Note: the PDK is modified. The flow below ran on ASAP7 with modified .lib files, in which the cells' delays, pin capacitances and power were randomly rescaled. The results are therefore not those of the original ASAP7. The other PDK files (.lef, .gds, wire RC) are unchanged.

===== config.mk =====
export PLATFORM = asap7
export DESIGN_NAME = regfile_wb_arbiter
export DESIGN_NICKNAME = d
export VERILOG_FILES = /design/src/rtl/regfile_wb_arbiter.sv
export SDC_FILE = /design/constraint.sdc
export NUM_CORES = 1
export LEC_CHECK = 0
export ABC_CLOCK_PERIOD_IN_PS = 190
export BUFFER_PORTS_ARGS = -buffer_cell BUFx2_ASAP7_75t_R
export CORE_MARGIN = 0.75
export CORE_UTILIZATION = 45
export CORNER = TC
export CTS_CLUSTER_DIAMETER = 8
export DETAILED_ROUTE_END_ITERATION = 10
export GPL_ROUTABILITY_DRIVEN = 0
export PLACE_DENSITY = 0.78
export SYNTH_ARGS = -nofsm -noshare
export SYNTH_HDL_FRONTEND = slang
export SYNTH_SLANG_ARGS = --single-unit
export TC_NLDM_LIB_FILES = /design/modified/asap7sc7p5t_AO_RVT_TT_nldm_211120.lib /design/modified/asap7sc7p5t_INVBUF_RVT_TT_nldm_220122.lib /design/modified/asap7sc7p5t_OA_RVT_TT_nldm_211120.lib /design/modified/asap7sc7p5t_SIMPLE_RVT_TT_nldm_211120.lib /design/modified/asap7sc7p5t_SEQ_RVT_TT_nldm_220123.lib

===== constraint.sdc =====
# times in ps, capacitances in fF
create_clock -name clk -period 190 [get_ports clk]
set_clock_uncertainty 10 [all_clocks]
set_input_delay 19 -clock clk [delete_from_list [all_inputs] [get_ports clk]]
set_output_delay 19 -clock clk [all_outputs]
set_load 1 [all_outputs]

===== src/rtl/regfile_wb_arbiter.sv =====
// Round-robin owner of the single register-file write port (ALU, load, I/O, link).
// Build option: define REG_ZERO_PROTECT_EN to make writes to register 0 no-ops.
module regfile_wb_arbiter #(
  parameter int DATA_W = 16,
  parameter int NREG   = 16
) (
  input  logic              clk,
  input  logic              rst,
  input  logic [3:0]        req,
  input  logic [3:0]        dest0,
  input  logic [3:0]        dest1,
  input  logic [3:0]        dest2,
  input  logic [3:0]        dest3,
  input  logic [DATA_W-1:0] data0,
  input  logic [DATA_W-1:0] data1,
  input  logic [DATA_W-1:0] data2,
  input  logic [DATA_W-1:0] data3,
  input  logic              stall,
  output logic [3:0]        gnt,
  output logic              wr_en,
  output logic [3:0]        wr_dest,
  output logic [NREG-1:0]   wr_sel,
  output logic [DATA_W-1:0] wr_data,
  output logic              busy
);

  typedef enum logic [1:0] {
    IDLE  = 2'd0,
    WRITE = 2'd1,
    HOLD  = 2'd2
  } state_t;

  localparam logic [NREG-1:0] ONE = {{(NREG-1){1'b0}}, 1'b1};

  state_t            state;
  state_t            state_nx;
  logic [1:0]        ptr;
  logic [1:0]        ptr_nx;
  logic [1:0]        win;
  logic [1:0]        idx;
  logic [3:0]        ereq;
  logic [3:0]        gnt_nx;
  logic              found;
  logic              take;
  logic              wr_ok;
  logic              en_nx;
  logic [3:0]        dsel;
  logic [3:0]        dest_nx;
  logic [DATA_W-1:0] dsel_data;
  logic [DATA_W-1:0] data_nx;
  logic [NREG-1:0]   sel_nx;

  // A requester sitting in its grant cycle is masked so it is never granted twice.
  assign ereq = req & ~gnt;

  always_comb begin
    found = 1'b0;
    win   = ptr;
    idx   = ptr;
    for (int k = 0; k < 4; k++) begin
      idx = ptr + 2'(k);
      if (!found && ereq[idx]) begin
        found = 1'b1;
        win   = idx;
      end
    end
  end

  always_comb begin
    dsel      = dest0;
    dsel_data = data0;
    unique case (win)
      2'd0: begin
        dsel      = dest0;
        dsel_data = data0;
      end
      2'd1: begin
        dsel      = dest1;
        dsel_data = data1;
      end
      2'd2: begin
        dsel      = dest2;
        dsel_data = data2;
      end
      2'd3: begin
        dsel      = dest3;
        dsel_data = data3;
      end
      default: begin
        dsel      = dest0;
        dsel_data = data0;
      end
    endcase
  end

`ifdef REG_ZERO_PROTECT_EN
  assign wr_ok = (dsel != 4'd0);
`else
  assign wr_ok = 1'b1;
`endif

  // A blocked register-0 grant leaves wr_en low, so stall cannot hold it.
  always_comb begin
    state_nx = state;
    ptr_nx   = ptr;
    gnt_nx   = 4'b0000;
    en_nx    = wr_en;
    dest_nx  = wr_dest;
    data_nx  = wr_data;
    sel_nx   = wr_sel;
    take     = 1'b0;
    unique case (state)
      IDLE:    take = !stall;
      WRITE:   take = !(stall && wr_en);
      HOLD:    take = !(stall && wr_en);
      default: take = 1'b0;
    endcase
    if (take) begin
      if (found) begin
        state_nx = WRITE;
        ptr_nx   = win + 2'd1;
        gnt_nx   = 4'b0001 << win;
        en_nx    = wr_ok;
        dest_nx  = dsel;
        data_nx  = dsel_data;
        sel_nx   = wr_ok ? (ONE << dsel) : '0;
      end else begin
        state_nx = IDLE;
        en_nx    = 1'b0;
        sel_nx   = '0;
      end
    end else if (state == WRITE) begin
      state_nx = HOLD;
    end else if (state != HOLD && state != IDLE) begin
      state_nx = IDLE;
      en_nx    = 1'b0;
      sel_nx   = '0;
    end
  end

  always_ff @(posedge clk or posedge rst) begin
    if (rst) begin
      state   <= IDLE;
      ptr     <= 2'd0;
      gnt     <= 4'b0000;
      wr_en   <= 1'b0;
      wr_dest <= 4'd0;
      wr_data <= '0;
      wr_sel  <= '0;
    end else begin
      state   <= state_nx;
      ptr     <= ptr_nx;
      gnt     <= gnt_nx;
      wr_en   <= en_nx;
      wr_dest <= dest_nx;
      wr_data <= data_nx;
      wr_sel  <= sel_nx;
    end
  end

  assign busy = (state != IDLE);

endmodule


===== asap7_excerpts/config.mk =====
# Some lines of asap7/config.mk
# The design's config.mk overrides what is set with ?=.
export DONT_USE_CELLS          = *x1p*_ASAP7* *xp*_ASAP7*
export DONT_USE_CELLS          += SDF* ICG*
export IO_PLACER_H             ?= M4
export IO_PLACER_V             ?= M5
export PLACE_DENSITY ?= 0.60
export MIN_ROUTING_LAYER       ?= M2
export MIN_CLK_ROUTING_LAYER   ?= M4
export MAX_ROUTING_LAYER       ?= M7

===== asap7_excerpts/tech.lef =====
# Some lines of asap7/lef/asap7_tech_1x_201209.lef
LAYER M2
  TYPE ROUTING ;
  DIRECTION HORIZONTAL ;
  WIDTH 0.018 ;
  PITCH 0.045 0.036 ;
END M2
LAYER M3
  TYPE ROUTING ;
  DIRECTION VERTICAL ;
  PITCH 0.036 ;
  WIDTH 0.018 ;
END M3
LAYER M4
  TYPE ROUTING ;
  DIRECTION HORIZONTAL ;
  PITCH 0.048 ;
  WIDTH 0.024 ;
END M4
LAYER M5
  TYPE ROUTING ;
  DIRECTION VERTICAL ;
  PITCH 0.048 ;
  WIDTH 0.024 ;
END M5
LAYER M6
  TYPE ROUTING ;
  DIRECTION HORIZONTAL ;
  PITCH 0.064 ;
  WIDTH 0.032 ;
END M6
LAYER M7
  TYPE ROUTING ;
  DIRECTION VERTICAL ;
  PITCH 0.064 ;
  WIDTH 0.032 ;
  TYPE ROUTING ;
  DIRECTION VERTICAL ;
END M7
# Some lines of asap7/lef/asap7sc7p5t_28_R_1x_220121a.lef
SITE asap7sc7p5t
  CLASS CORE ;
  SIZE 0.054 BY 0.270 ;
END asap7sc7p5t

===== asap7_excerpts/setRC.tcl =====
# Some lines of asap7/setRC.tcl
# kohm/um and fF/um, for estimates until the routed wires are extracted.
set_layer_rc -layer M2 -resistance 4.62311E-02 -capacitance 1.84542E-01
set_layer_rc -layer M3 -resistance 3.63251E-02 -capacitance 1.53955E-01
set_layer_rc -layer M4 -resistance 2.03083E-02 -capacitance 1.89434E-01
set_layer_rc -layer M5 -resistance 1.93005E-02 -capacitance 1.71593E-01
set_layer_rc -layer M6 -resistance 1.18619E-02 -capacitance 1.76146E-01
set_layer_rc -layer M7 -resistance 1.25311E-02 -capacitance 1.47030E-01
set_wire_rc -signal -resistance 3.23151E-02 -capacitance 1.73323E-01
set_wire_rc -clock -resistance 5.13971E-02 -capacitance 1.44549E-01

===== asap7_excerpts/modified/cells.lib =====
/* modified .lib: these are not the original PDK's values */
/* An excerpt, not the whole library; the values are the modified ones that the flow read. Cells:
   for some kinds of gate, the type with the most total area after synthesis (run 1). It also covers
   part of the worst setup path after layout (run 1). Some of that path's arcs have their delay
   table, with only the index points near the path's slews and loads. Where several tables fit an
   arc's edges, the slowest sets its delay; tables that set no delay on this path are left out.
   Further tables are examples, with their first few index points only. All files have the units and
   conditions of the first. Everything else is left out. */
/* /design/modified/asap7sc7p5t_AO_RVT_TT_nldm_211120.lib (modified) */
library (asap7sc7p5t_AO_RVT_TT_nldm_211120) {
  delay_model : table_lookup;
  capacitive_load_unit (1,ff);
  leakage_power_unit : "1pW";
  time_unit : "1ps";
  voltage_unit : "1V";
  nom_voltage : 0.7;
  lu_table_template (delay_template_7x7_x1) {
    variable_1 : input_net_transition;
    variable_2 : total_output_net_capacitance;
  }
  power_lut_template (power_template_7x7_x1) {
    variable_1 : input_transition_time;
    variable_2 : total_output_net_capacitance;
  }
  cell (AO21x1_ASAP7_75t_R) {
    area : 0.08748;
    leakage_power () {
      value : 43.6799;
    }
    pin (Y) {
      direction : output;
      function : "(A1 * A2) + (B)";
      max_capacitance : 46.08;
      internal_power () {
        related_pin : "B";
        when : "(!A1 * !A2)";
        rise_power (power_template_7x7_x1) {
          index_1 ("5, 10, 20");
          index_2 ("0.72, 1.44, 2.88");
          values ( \
            "0.141501, 0.147176, 0.151823", \
            "0.135677, 0.141032, 0.145849", \
            "0.12997, 0.134484, 0.140563" \
          );
        }
      }
    }
    pin (A1) {
      direction : input;
      capacitance : 0.533784;
    }
    pin (A2) {
      direction : input;
      capacitance : 0.547219;
    }
    pin (B) {
      direction : input;
      capacitance : 0.547908;
    }
  }
  cell (AO32x1_ASAP7_75t_R) {
    area : 0.11664;
    pin (Y) {
      direction : output;
      function : "(A1 * A2 * A3) + (B1 * B2)";
      max_capacitance : 46.08;
      timing () {
        related_pin : "A1";
        timing_sense : positive_unate;
        timing_type : combinational;
        when : "(A2 * A3 * B1 * !B2)";
        cell_rise (delay_template_7x7_x1) {
          index_1 ("10, 20, 40");
          index_2 ("0.72, 1.44, 2.88");
          values ( \
            "12.3004, 14.2561, 17.6318", \
            "13.9117, 15.8621, 19.2377", \
            "16.5619, 18.55, 21.9558" \
          );
        }
        cell_fall (delay_template_7x7_x1) {
          index_1 ("20, 40, 80");
          index_2 ("0.72, 1.44, 2.88");
          values ( \
            "15.7869, 17.5451, 20.4921", \
            "18.2528, 20.0317, 22.9884", \
            "21.9641, 23.8484, 26.9334" \
          );
        }
      }
    }
    pin (A1) {
      direction : input;
      capacitance : 0.482303;
    }
    pin (A2) {
      direction : input;
      capacitance : 0.400197;
    }
    pin (A3) {
      direction : input;
      capacitance : 0.446714;
    }
    pin (B1) {
      direction : input;
      capacitance : 0.425329;
    }
    pin (B2) {
      direction : input;
      capacitance : 0.385088;
    }
  }
}
/* /design/modified/asap7sc7p5t_INVBUF_RVT_TT_nldm_220122.lib (modified) */
library (asap7sc7p5t_INVBUF_RVT_TT_nldm_211120) {
  lu_table_template (delay_template_7x7_x1) {
    variable_1 : input_net_transition;
    variable_2 : total_output_net_capacitance;
  }
  cell (BUFx2_ASAP7_75t_R) {
    area : 0.0729;
    leakage_power () {
      value : 60.0274;
    }
    pin (Y) {
      direction : output;
      function : "A";
      max_capacitance : 92.16;
      timing () {
        related_pin : "A";
        timing_sense : positive_unate;
        timing_type : combinational;
        cell_rise (delay_template_7x7_x1) {
          index_1 ("5, 10");
          index_2 ("1.44, 2.88");
          values ( \
            "11.4832, 13.7314", \
            "12.6886, 14.8896" \
          );
        }
      }
    }
    pin (A) {
      direction : input;
      capacitance : 0.518251;
    }
  }
  cell (INVx1_ASAP7_75t_R) {
    area : 0.04374;
    leakage_power () {
      value : 22.5099;
    }
    pin (Y) {
      direction : output;
      function : "!A";
      max_capacitance : 46.08;
      timing () {
        related_pin : "A";
        timing_sense : negative_unate;
        timing_type : combinational;
        cell_rise (delay_template_7x7_x1) {
          index_1 ("5, 10, 20");
          index_2 ("0.72, 1.44, 2.88");
          values ( \
            "3.59172, 5.11745, 8.09926", \
            "4.52367, 6.04027, 9.00271", \
            "6.02846, 7.93967, 11.0056" \
          );
        }
      }
    }
    pin (A) {
      direction : input;
      capacitance : 0.700519;
    }
  }
}
/* /design/modified/asap7sc7p5t_OA_RVT_TT_nldm_211120.lib (modified) */
library (asap7sc7p5t_OA_RVT_TT_nldm_211120) {
  lu_table_template (delay_template_7x7_x1) {
    variable_1 : input_net_transition;
    variable_2 : total_output_net_capacitance;
  }
  cell (OA21x2_ASAP7_75t_R) {
    area : 0.10206;
    leakage_power () {
      value : 99.5803;
    }
    pin (Y) {
      direction : output;
      function : "(A1 * B) + (A2 * B)";
      max_capacitance : 92.16;
      timing () {
        related_pin : "B";
        timing_sense : positive_unate;
        timing_type : combinational;
        when : "(A1 * !A2)";
        cell_rise (delay_template_7x7_x1) {
          index_1 ("20, 40");
          index_2 ("1.44, 2.88, 5.76");
          values ( \
            "21.6999, 24.8561, 30.3442", \
            "25.1939, 28.3885, 33.9246" \
          );
        }
      }
    }
    pin (A1) {
      direction : input;
      capacitance : 0.721089;
    }
    pin (A2) {
      direction : input;
      capacitance : 0.760358;
    }
    pin (B) {
      direction : input;
      capacitance : 0.74445;
    }
  }
}
/* /design/modified/asap7sc7p5t_SIMPLE_RVT_TT_nldm_211120.lib (modified) */
library (asap7sc7p5t_SIMPLE_RVT_TT_nldm_211120) {
  lu_table_template (delay_template_7x7_x1) {
    variable_1 : input_net_transition;
    variable_2 : total_output_net_capacitance;
  }
  power_lut_template (power_template_7x7_x1) {
    variable_1 : input_transition_time;
    variable_2 : total_output_net_capacitance;
  }
  cell (AND2x2_ASAP7_75t_R) {
    area : 0.08748;
    leakage_power () {
      value : 103.352;
    }
    pin (Y) {
      direction : output;
      function : "(A * B)";
      max_capacitance : 92.16;
      internal_power () {
        related_pin : "B";
        rise_power (power_template_7x7_x1) {
          index_1 ("5, 10");
          index_2 ("1.44, 2.88, 5.76");
          values ( \
            "0.250389, 0.261724, 0.273332", \
            "0.245552, 0.256764, 0.268637" \
          );
        }
      }
    }
    pin (A) {
      direction : input;
      capacitance : 0.473659;
    }
    pin (B) {
      direction : input;
      capacitance : 0.515796;
    }
  }
  cell (AND2x4_ASAP7_75t_R) {
    area : 0.1458;
    pin (Y) {
      direction : output;
      function : "(A * B)";
      max_capacitance : 184.32;
      timing () {
        related_pin : "A";
        timing_sense : positive_unate;
        timing_type : combinational;
        cell_rise (delay_template_7x7_x1) {
          index_1 ("20, 40");
          index_2 ("2.88, 5.76");
          values ( \
            "20.0602, 23.2518", \
            "23.383, 26.6749" \
          );
        }
      }
    }
    pin (A) {
      direction : input;
      capacitance : 1.00236;
    }
    pin (B) {
      direction : input;
      capacitance : 0.966689;
    }
  }
  cell (MAJx2_ASAP7_75t_R) {
    area : 0.13122;
    leakage_power () {
      value : 94.3877;
    }
    pin (Y) {
      direction : output;
      function : "(A * B) + (A * C) + (B * C)";
      max_capacitance : 92.16;
      timing () {
        related_pin : "A";
        timing_sense : positive_unate;
        timing_type : combinational;
        cell_rise (delay_template_7x7_x1) {
          index_1 ("5, 10, 20");
          index_2 ("1.44, 2.88");
          values ( \
            "19.6258, 23.1084", \
            "20.9618, 24.4374", \
            "23.8913, 27.3533" \
          );
        }
      }
    }
    pin (A) {
      direction : input;
      capacitance : 0.717142;
    }
    pin (B) {
      direction : input;
      capacitance : 1.35325;
    }
    pin (C) {
      direction : input;
      capacitance : 1.15081;
    }
  }
  cell (NAND2x1_ASAP7_75t_R) {
    area : 0.08748;
    leakage_power () {
      value : 43.793;
    }
    pin (Y) {
      direction : output;
      function : "(!A) + (!B)";
      max_capacitance : 46.08;
      timing () {
        related_pin : "B";
        timing_sense : negative_unate;
        timing_type : combinational;
        cell_rise (delay_template_7x7_x1) {
          index_1 ("5, 10");
          index_2 ("2.88, 5.76, 11.52");
          values ( \
            "11.6205, 19.3128, 34.5706", \
            "12.7583, 20.4968, 35.7724" \
          );
        }
      }
    }
    pin (A) {
      direction : input;
      capacitance : 1.19812;
    }
    pin (B) {
      direction : input;
      capacitance : 1.1983;
    }
  }
  cell (NOR2x1_ASAP7_75t_R) {
    area : 0.08748;
    leakage_power () {
      value : 51.6996;
    }
    pin (Y) {
      direction : output;
      function : "(!A * !B)";
      max_capacitance : 46.08;
      timing () {
        related_pin : "A";
        timing_sense : negative_unate;
        timing_type : combinational;
        cell_rise (delay_template_7x7_x1) {
          index_1 ("5, 10, 20");
          index_2 ("0.72, 1.44, 2.88");
          values ( \
            "6.07748, 7.91469, 11.534", \
            "7.06208, 8.91379, 12.5519", \
            "8.62534, 10.6858, 14.3435" \
          );
        }
      }
    }
    pin (A) {
      direction : input;
      capacitance : 1.09148;
    }
    pin (B) {
      direction : input;
      capacitance : 1.10873;
    }
  }
  cell (OR3x1_ASAP7_75t_R) {
    area : 0.08748;
    leakage_power () {
      value : 43.4661;
    }
    pin (Y) {
      direction : output;
      function : "(A) + (B) + (C)";
      max_capacitance : 46.08;
      timing () {
        related_pin : "C";
        timing_sense : positive_unate;
        timing_type : combinational;
        cell_rise (delay_template_7x7_x1) {
          index_1 ("5, 10");
          index_2 ("2.88, 5.76");
          values ( \
            "13.9438, 20.8267", \
            "15.0251, 21.9141" \
          );
        }
      }
    }
    pin (A) {
      direction : input;
      capacitance : 0.561934;
    }
    pin (B) {
      direction : input;
      capacitance : 0.525409;
    }
    pin (C) {
      direction : input;
      capacitance : 0.525681;
    }
  }
  cell (TIEHIx1_ASAP7_75t_R) {
    area : 0.04374;
    leakage_power () {
      value : 0.622551;
    }
    pin (H) {
      direction : output;
      function : "1";
    }
  }
}
/* /design/modified/asap7sc7p5t_SEQ_RVT_TT_nldm_220123.lib (modified) */
library (asap7sc7p5t_SEQ_RVT_TT_nldm_220123) {
  lu_table_template (delay_template_7x7) {
    variable_1 : input_net_transition;
    variable_2 : total_output_net_capacitance;
  }
  power_lut_template (passive_power_template_7x1) {
    variable_1 : input_transition_time;
  }
  cell (DFFASRHQNx1_ASAP7_75t_R) {
    area : 0.37908;
    leakage_power () {
      value : 129.85;
    }
    pin (QN) {
      direction : output;
      function : "IQN";
      max_capacitance : 46.08;
      timing () {
        related_pin : "CLK";
        timing_sense : non_unate;
        timing_type : rising_edge;
        cell_fall (delay_template_7x7) {
          index_1 ("20, 40");
          index_2 ("1.44, 2.88, 5.76");
          values ( \
            "37.9301, 43.3837, 51.4426", \
            "41.3291, 46.7843, 54.8456" \
          );
        }
      }
    }
    pin (CLK) {
      direction : input;
      capacitance : 0.50456;
      internal_power () {
        when : "(!D * !RESETN * !SETN * !QN)";
        rise_power (passive_power_template_7x1) {
          index_1 ("5, 10");
          values ( \
            "0.421882, 0.417291" \
          );
        }
      }
    }
    pin (D) {
      direction : input;
      capacitance : 0.61223;
    }
    pin (RESETN) {
      direction : input;
      capacitance : 0.806371;
    }
    pin (SETN) {
      direction : input;
      capacitance : 1.1766;
    }
    ff (IQN,IQNN) {
      clear : "!SETN";
      clocked_on : "CLK";
      next_state : "!D";
      preset : "!RESETN";
    }
  }
}

(results with the modified .lib)
======== The excerpt's cells in the synthesized netlist (run 1) ========
instances and area
  library cell      count  area (µm²)
  DFFASRHQNx1       45     17.059
  AND2x2            42     3.674
  AO21x1            32     2.799
  AO32x1            21     2.449
  INVx1             44     1.925
  OA21x2            18     1.837
  NAND2x1           20     1.750
  BUFx2             21     1.531
  AND2x4            3      0.437
  OR3x1             4      0.350
  NOR2x1            3      0.262
  MAJx2             1      0.131
  TIEHIx1           1      0.044
  other types (14)  47     6.444
  all cells         302    40.693

======== Cell delays on the worst setup path of the routed design (run 1) ========
With extracted wires. A load is pins plus wire; the timer also models wire resistance, so a delay can differ from the table's value at that load.
start of the path
  path type ............................... flip-flop to flip-flop
  launch clock arrival .................... 37.2 ps
arcs
  library cell  timing arc  edges       wire delay to the input (ps)  input transition (ps)  load capacitance (fF)  arc delay (ps)  output arrival (ps)
  DFFASRHQNx1   CLK->QN     rise->fall  0.0                           31.3                   4.03                   48.2            85.4
  AO32x1        A1->Y       fall->fall  0.6                           29.0                   1.25                   18.2            104.1
  NAND2x1       B->Y        fall->rise  0.1                           8.0                    3.23                   13.1            117.4
  OA21x2        B->Y        rise->rise  0.2                           25.9                   4.87                   29.3            146.9
  AND2x4        A->Y        rise->rise  0.6                           24.2                   0.60                   18.2            165.8
  OR3x1         C->Y        rise->rise  0.0                           6.2                    3.93                   16.6            182.4
  OA21x2        B->Y        rise->rise  0.3                           23.4                   3.82                   26.9            209.5
  AO32x1        A1->Y       rise->rise  1.0                           20.2                   0.89                   14.4            224.9
at the end point
  data arrival time ....................... 225.0 ps
  required time ........................... 207.1 ps
  slack ................................... -17.9 ps

(results with the modified .lib)
==> results by group, run 1 <==
Global routing
  • Tot GR Track Use: 0.103
  • Vias in the first global route: 3532
  • Global-route wire length before repair: between 1500 and 2000 um
  • Grt ovf: 0
  • Largest net degree at the start of global routing: 46

Clock network
  • Clk Latency, worst-skew pair: roughly 37 ps
  • H-Tree Depth: 2
  • Max Root-Sink Buffers: 2
  • CTS tree: built
  • Clk root buf: BUFx2
  • Clk slew on worst S/H paths: 32 ps
  • Clock Sinks: 45
  • CTS Buf Count: 5

Floorplan
  • I/O pin count: 129
  • Row count: 34
  • Die X: 11.0 um
  • Core area: slightly below 90 sq um
  • Initial core utilization: 0.469
  • Die footprint: 121 sq um
  • Die height: ~11 um

Synthesis
  • Synth top area share: 0.419
  • Simple-gate area share of the yosys netlist: 0.168
  • Largest cells by area after synthesis: DFFASRHQNx1 (42%), AND2x2 (9.0%), AO21x1 (6.9%), AO32x1 (6.0%), AO222x2 (5.2%)
  • Most frequent cell after synthesis: DFFASRHQNx1
  • Area leader, netlist: DFFASRHQNx1
  • Async S/R FF share, synth: 1.00
  • FF+latch count, synth: 45
  • Largest family of logic cells by synthesized area: compound AO/OA/AOI/OAI gates
  • Mapped Area: 40.7 sq um
  • Ys flop type: DFFASRHQNx1
  • Synth top cells by count: DFFASRHQNx1 (45), INVx1 (44), AND2x2 (42)
  • Compound-Gate Fraction of Synth Area: 0.296
  • Register area share after synthesis: 0.419
  • Syn avg cell area: 0.135 sq um
  • Distinct cells, synth: 27
  • XOR/XNOR share of the synthesized area: 0
  • Ys Warns: 1
  • Post-Synthesis Cells: approximately 300
  • Adder-cell area share of the yosys netlist: 0.00322

Hold path
  • Hold Path Depth: 3
  • HP Start: data0[4]
  • Hold Crit Endpoint: wr_data[4]
  • Worst Hold Class: in -> reg

Timing
  • RSZ-0062 raised after global routing: yes
  • Fin. Hold Viols: 0
  • Endpoints failing setup: 38
  • Slew Limit Fails: 0
  • Highest clock rate: ~4800 MHz
  • Fin crit share: 1.09
  • Worst Tran Pin Value: 123 ps
  • Rel. slew slack: 0.617
  • Setup ws final: -17.9 ps
  • Post-layout min period: 208 ps

Power and ir drop
  • Total power: about 2.9 mW
  • Worst VDD drop: around 0.013 V
  • Leak Pwr: roughly 21 nW
  • Power density cells: about 51000 nW/um^2

Routing
  • DR top layer: M5
  • M4 wire len: roughly 110 um
  • WL M2: between 300 and 400 um
  • DRT Pass-1 Iters: 4
  • DRC viols: 0
  • WL final: 1050 um
  • Antenna Nets Post-Route: 0
  • WL per Instance: about 1.8 um
  • Iteration-0 DRC Markers: 132
  • Routed wl M3: about 520 um
  • Vias per inst: between 6 and 7
  • Vias: 3743

Worst setup path
  • Crit Path Class: reg -> reg
  • R2r startpoint: gnt[0]
  • Worst Path Arrival: approximately 230 ps
  • RR Endpoint: wr_sel[3]
  • CP Data Required Time: approximately 210 ps
  • Reg-to-reg setup timing slack: -18 ps
  • Worst-path maximum fanout: 5
  • Worst Setup End Kind: flip-flop
  • Worst r2r path cells: 7
  • Critical Path Start Type: flip-flop

Finish
  • Ant diodes: 0
  • Finished layout cell area: a little under 60 sq um
  • Layout Cells excl Fill: about 570
  • Share of layout cells above drive strength 1: 0.560
  • Layout area overhead: 42.9%
  • Fin util: 0.670
  • Fin nets: 590

Status
  • Run status: complete, but fails checks
  • Violated checks: setup timing

Placed design
  • IO buf count: between 100 and 150
  • Cell count after placement: roughly 530
  • DP Area: 53.8 sq um
  • Hpwl dp: 779 um

Job
  • MaxCap Viol Count: 0
==> state kept, by name (all words and copies together) (netlist names) <==
signal	cells
wr_dest	4
gnt	4
wr_data	16
state	2
wr_en	1
ptr	2
wr_sel	16
==> cells in the final DEF (no fill, tap or decap), types with 3 or more instances in the layout <==
master       Yosys  layout
AND2x2          42      25
AND2x4           3      21
AO21x1          32      27
AO21x2           1       6
AO221x1          3       3
AO222x2         12      12
AO32x1          21      21
BUFx2           21     148
BUFx3            8      25
BUFx6f           3       9
DFFASRHQNx1     45      45
INVx1           44      44
NAND2x1         20      20
NOR2x1           3       3
OA211x2          4       4
OA21x2          18      20
OA222x2          4       4
OAI21x1          4       4
OR3x1            4       4
TIEHIx1          1      45
==> where the power goes <==
| part | total (mW) | switching (mW) | internal, mW |
|---|---|---|---|
| sequential | 0.804 | 0.0834 | 0.720 |
| combinational | 2.00 | 0.753 | 1.24 |
| clock | 0.143 | 0.0999 | 0.0428 |
| total | 2.94 | 0.936 | 2.01 |
==> stage by stage <==
stage	setup TNS, ps	setup WS (ps)	hold slack, ps
6_report	-485	-17.9	1.07
5_1_grt	-646	-21.6	0.0652
4_1_cts	-402	-15.1	0.765
3_5_place_dp	-411	-14.0	26.9
3_3_place_gp	-304	-11.7	26.5
2_1_floorplan	-377	-20.9	13.3
==> critical path, cell delays in order (launching register included) <==
cell	delay, ps
DFFASRHQNx1	48
AO32x1	18
NAND2x1	13
OA21x2	29
AND2x4	18
OR3x1	17
OA21x2	27
AO32x1	14
==> per-layer routing <==
layer,global-route usage,vias up
M5,0.0413,0
M3,0.207,308
M1,-,1405
M7,0,-
M4,0.0311,87
M2,0.226,1943
M6,0,0
==> cells by family after synthesis <==
family,after synthesis
AO/OA/AOI/OAI,103
buffers and inverters,76
AND/OR/NAND/NOR,76
flip-flops,45
adder cells (fa/ha/maj),1
other,1
==> worst max path at each step <==
| stage | start | end | cells past startpoint |
|---|---|---|---|
| after floorplan | gnt[3] | wr_sel[1] | 9 |
| after global placement | gnt[1] | wr_data[6] | 8 |
| after detailed placement | gnt[1] | wr_data[6] | 8 |
| after CTS | gnt[0] | wr_data[6] | 8 |
| after global routing | gnt[0] | wr_data[1] | 8 |
| final | gnt[0] | wr_sel[3] | 7 |
==> what timing repair did <==
action	4_1_cts	5_1_grt
hold endpoints to repair	1	14
endpoints found under the setup margin	38	39
cloned	4	1
resized for setup	27	3
pin swaps	27	18
hold buffers	2	13
setup buffers	7	3
==> area by class of cell <==
class                   instances  area, sq um
fillers                       443         28.6
multi-input cells             183         20.4
flip-flops and latches         45         17.1
repair buffers                179         14.2
well taps                      68         1.98
tie cells                      45         1.97
inverters                      44         1.92
clock buffers                   5        0.365
clock inverters                 3        0.204
Note: power is estimated with default switching activity, not from simulation.
==> run 2: changes to the inputs <==
--- a/config.mk
+++ b/config.mk
@@ -13,6 +13,7 @@
 export CTS_CLUSTER_DIAMETER = 8
 export DETAILED_ROUTE_END_ITERATION = 10
 export GPL_ROUTABILITY_DRIVEN = 0
+export GPL_TIMING_DRIVEN = 0
 export PLACE_DENSITY = 0.78
 export SYNTH_ARGS = -nofsm -noshare
 export SYNTH_HDL_FRONTEND = slang
(results with the modified .lib)
==> run 2 against run 1 <==
The flow still finishes with violations (setup timing). Sequential cell count did not move. Non-clock buffer count rose by 13. Clock-buffer cell count rose by 2. Wire length rose by 8.8%. Die area did not move. Power rose by 12%. Core utilization rose by 3.6 points. Clock power rose by 12%. Combinational power rose by 17%. Critical endpoint is now wr_sel[2]. Highest routed layer unchanged.
==> results by group, run 2 (same netlist as run 1, synthesis figures left out) <==
Status
  • Run status: complete, but fails checks
  • Violated checks: setup timing

Power and ir drop
  • Power density cells: 53900 nW/um^2 (+6.6%)
  • Total power: 3.31 mW (+12%)
  • Worst VDD drop: 0.0174 V (+34%)
  • Leak Pwr: 22.8 nW (+10%)

Finish
  • Share of layout cells above drive strength 1: 0.585 (+0.0254)
  • Layout Cells excl Fill: 586 (+2.4%)
  • Commonest non-fill, non-tap cell in the layout: BUFx2
  • Largest regs: wr_data: 16 flops, wr_sel: 16 flops
  • Layout area overhead: 50.7%
  • Most frequent cells in the layout: BUFx2 (146), DFFASRHQNx1 (45), TIEHIx1 (45)
  • Ant diodes: 0 (unchanged)
  • Fin nets: 604 (+2.4%)

Floorplan
  • Die height: 11.0 um (unchanged)
  • Core area: 86.8 sq um (unchanged)
  • Initial core utilization: 0.469 (unchanged)
  • Row count: 34 (unchanged)
  • I/O pin count: 129 (unchanged)
  • Die footprint: 121 sq um (unchanged)
  • Die X: 11.0 um (unchanged)

Clock network
  • Clk root buf: BUFx2
  • Max Root-Sink Buffers: 2 (unchanged)
  • H-Tree Depth: 2 (unchanged)
  • Clk Latency, worst-skew pair: 38 ps (about the same)
  • Clk slew on worst S/H paths: 31 ps (about the same)
  • CTS Buf Count: 5 (unchanged)
  • Clock Sinks: 45 (unchanged)
  • CTS tree: built

Placed design
  • Hpwl dp: 795 um (+2.1%)
  • Pre-CTS setup slack: -34.1 ps (-20.1 ps)
  • Cell count after placement: 542 (+1.5%)
  • IO buf count: 128 (unchanged)

Job
  • MaxCap Viol Count: 0 (unchanged)

Timing
  • RSZ-0062 raised after global routing: yes
  • Endpoints failing setup: 40 (+5.3%)
  • Rel. slew slack: 0.627 (+0.0104)
  • Fin crit share: 1.14 (+0.0506)
  • Fin. Hold Viols: 0 (unchanged)
  • Slew Limit Fails: 0 (unchanged)
  • Setup TNS: -718 ps (-233 ps)
  • Setup ws final: -27.5 ps (-9.61 ps)
  • Highest clock rate: 4600 MHz (-4.4%)
  • Worst Tran Pin Value: 119 ps (-3.33 ps)
  • Post-layout min period: 217 ps (+9.61 ps)

Worst setup path
  • Crit Path Class: reg -> reg
  • Critical Path Start Type: flip-flop
  • CP bufs+invs: 2 (+2)
  • CP max-delay cell: DFFASRHQNx1
  • CP Data Required Time: 206 ps (about the same)
  • Worst-path maximum fanout: 7 (+2)
  • Slowest stage delay, CP: 42 ps (-6 ps)
  • Crit path max-delay family: simple AND/OR/NAND/NOR gates
  • Worst Setup End Kind: flip-flop
  • Worst Path Arrival: 233 ps (+8 ps)
  • Cells along the critical path: AND2x4 -> AO21x2 -> OA21x2 -> BUFx6f -> AND2x4 -> OR3x1 -> OAI21x1 -> BUFx6f -> AO32x1

Global routing
  • Vias in the first global route: 3712 (+5.1%)
  • Largest net degree at the start of global routing: 46 (unchanged)
  • Global-route wire length before repair: 1710 um (+4.9%)
  • Tot GR Track Use: 0.109 (+0.00576)
  • Grt ovf: 0 (unchanged)

Routing
  • WL final: 1150 um (+8.8%)
  • Antenna Nets Post-Route: 0 (unchanged)
  • WL per Instance: 1.96 um (+6.2%)
  • DRT Pass-1 Iters: 4 (unchanged)
  • DRC viols: 0 (unchanged)
  • Vias: 3884 (+3.8%)
  • Vias per inst: 6.63 (+1.3%)
  • Iteration-0 DRC Markers: 83 (-37%)

Hold path
  • Worst Hold Class: in -> reg
[run 2: cell types whose count changed in the layout (fill, tap and decap cells not counted), moves of 3 or more]
cell	change
BUFx3	+3
BUFx6f	+5
AND2x2	+4
BUFx12f	+7
NAND2x1	-4
NAND2x2	+4
AND2x4	-3
[run 2: power by group]
group          internal, mW  total (mW)  leakage [nW]  switching, mW
logic                  1.50        2.34          19.1          0.840
registers             0.720       0.801          3.34         0.0804
clock network        0.0634       0.160         0.293         0.0968
total                  2.29        3.31          22.8           1.02
[run 2: what timing repair did]
action	4_1_cts	5_1_grt
hold buffers	2	7
hold endpoints to repair	1	7
pin swaps	35	26
gates resized for setup	44	20
setup buffers	25	10
setup endpoints to repair	42	44
cloned	7	2
[run 2: layer usage]
| metal | share of wire | routed length [um] | GRT usage |
|---|---|---|---|
| M2 | 0.32 | 366 | 0.225 |
| M7 | 0 | 0 | 0 |
| M4 | 0.13 | 145 | 0.0387 |
| M6 | 0 | 0 | 0 |
| M5 | 0.062 | 71 | 0.0437 |
| M3 | 0.49 | 563 | 0.224 |
[run 2: path summary, 6_finish.rpt]
check	startpoint	to	slack (ps)	depth (start not counted)
setup / recovery	gnt[2]	wr_sel[2]	-27	9
hold / removal	data0[8]	wr_data[8]	1	3
setup reg to reg	gnt[2]	wr_sel[2]	-27	9
hold reg to reg	wr_sel[12]	wr_sel[12]	25	2
max in group asynchronous	rst	wr_sel[0]	100	4
min in group asynchronous	rst	wr_sel[15]	7	3
[run 2: layout make-up]
class	count	area [sq um]
fill	432	25.4
multi-input combinational	184	20.7
sequential	45	17.1
timing repair buffer	178	14.8
buffer	14	2.25
tap	68	1.98
tie	45	1.97
inverter	44	1.94
clock buffer	7	0.598
clock inverter	1	0.0583
[run 2: worst reg2reg max path: cells and delay by family, from the launching register on]
family	cells	stage delay, ps
compound gates	4	64
simple gates	3	63
flops	1	42
buf+inv	2	28
[run 2: metrics by stage]
stage	instance area [sq um]	hold slack (ps)	util
final	61.3	1.31	0.707
after floorplan	43.0	13.3	-
after global routing	61.3	0.244	0.707
after global placement	54.3	26.5	0.626
after CTS	58.3	1.68	0.672
after detailed placement	54.3	27.1	0.626
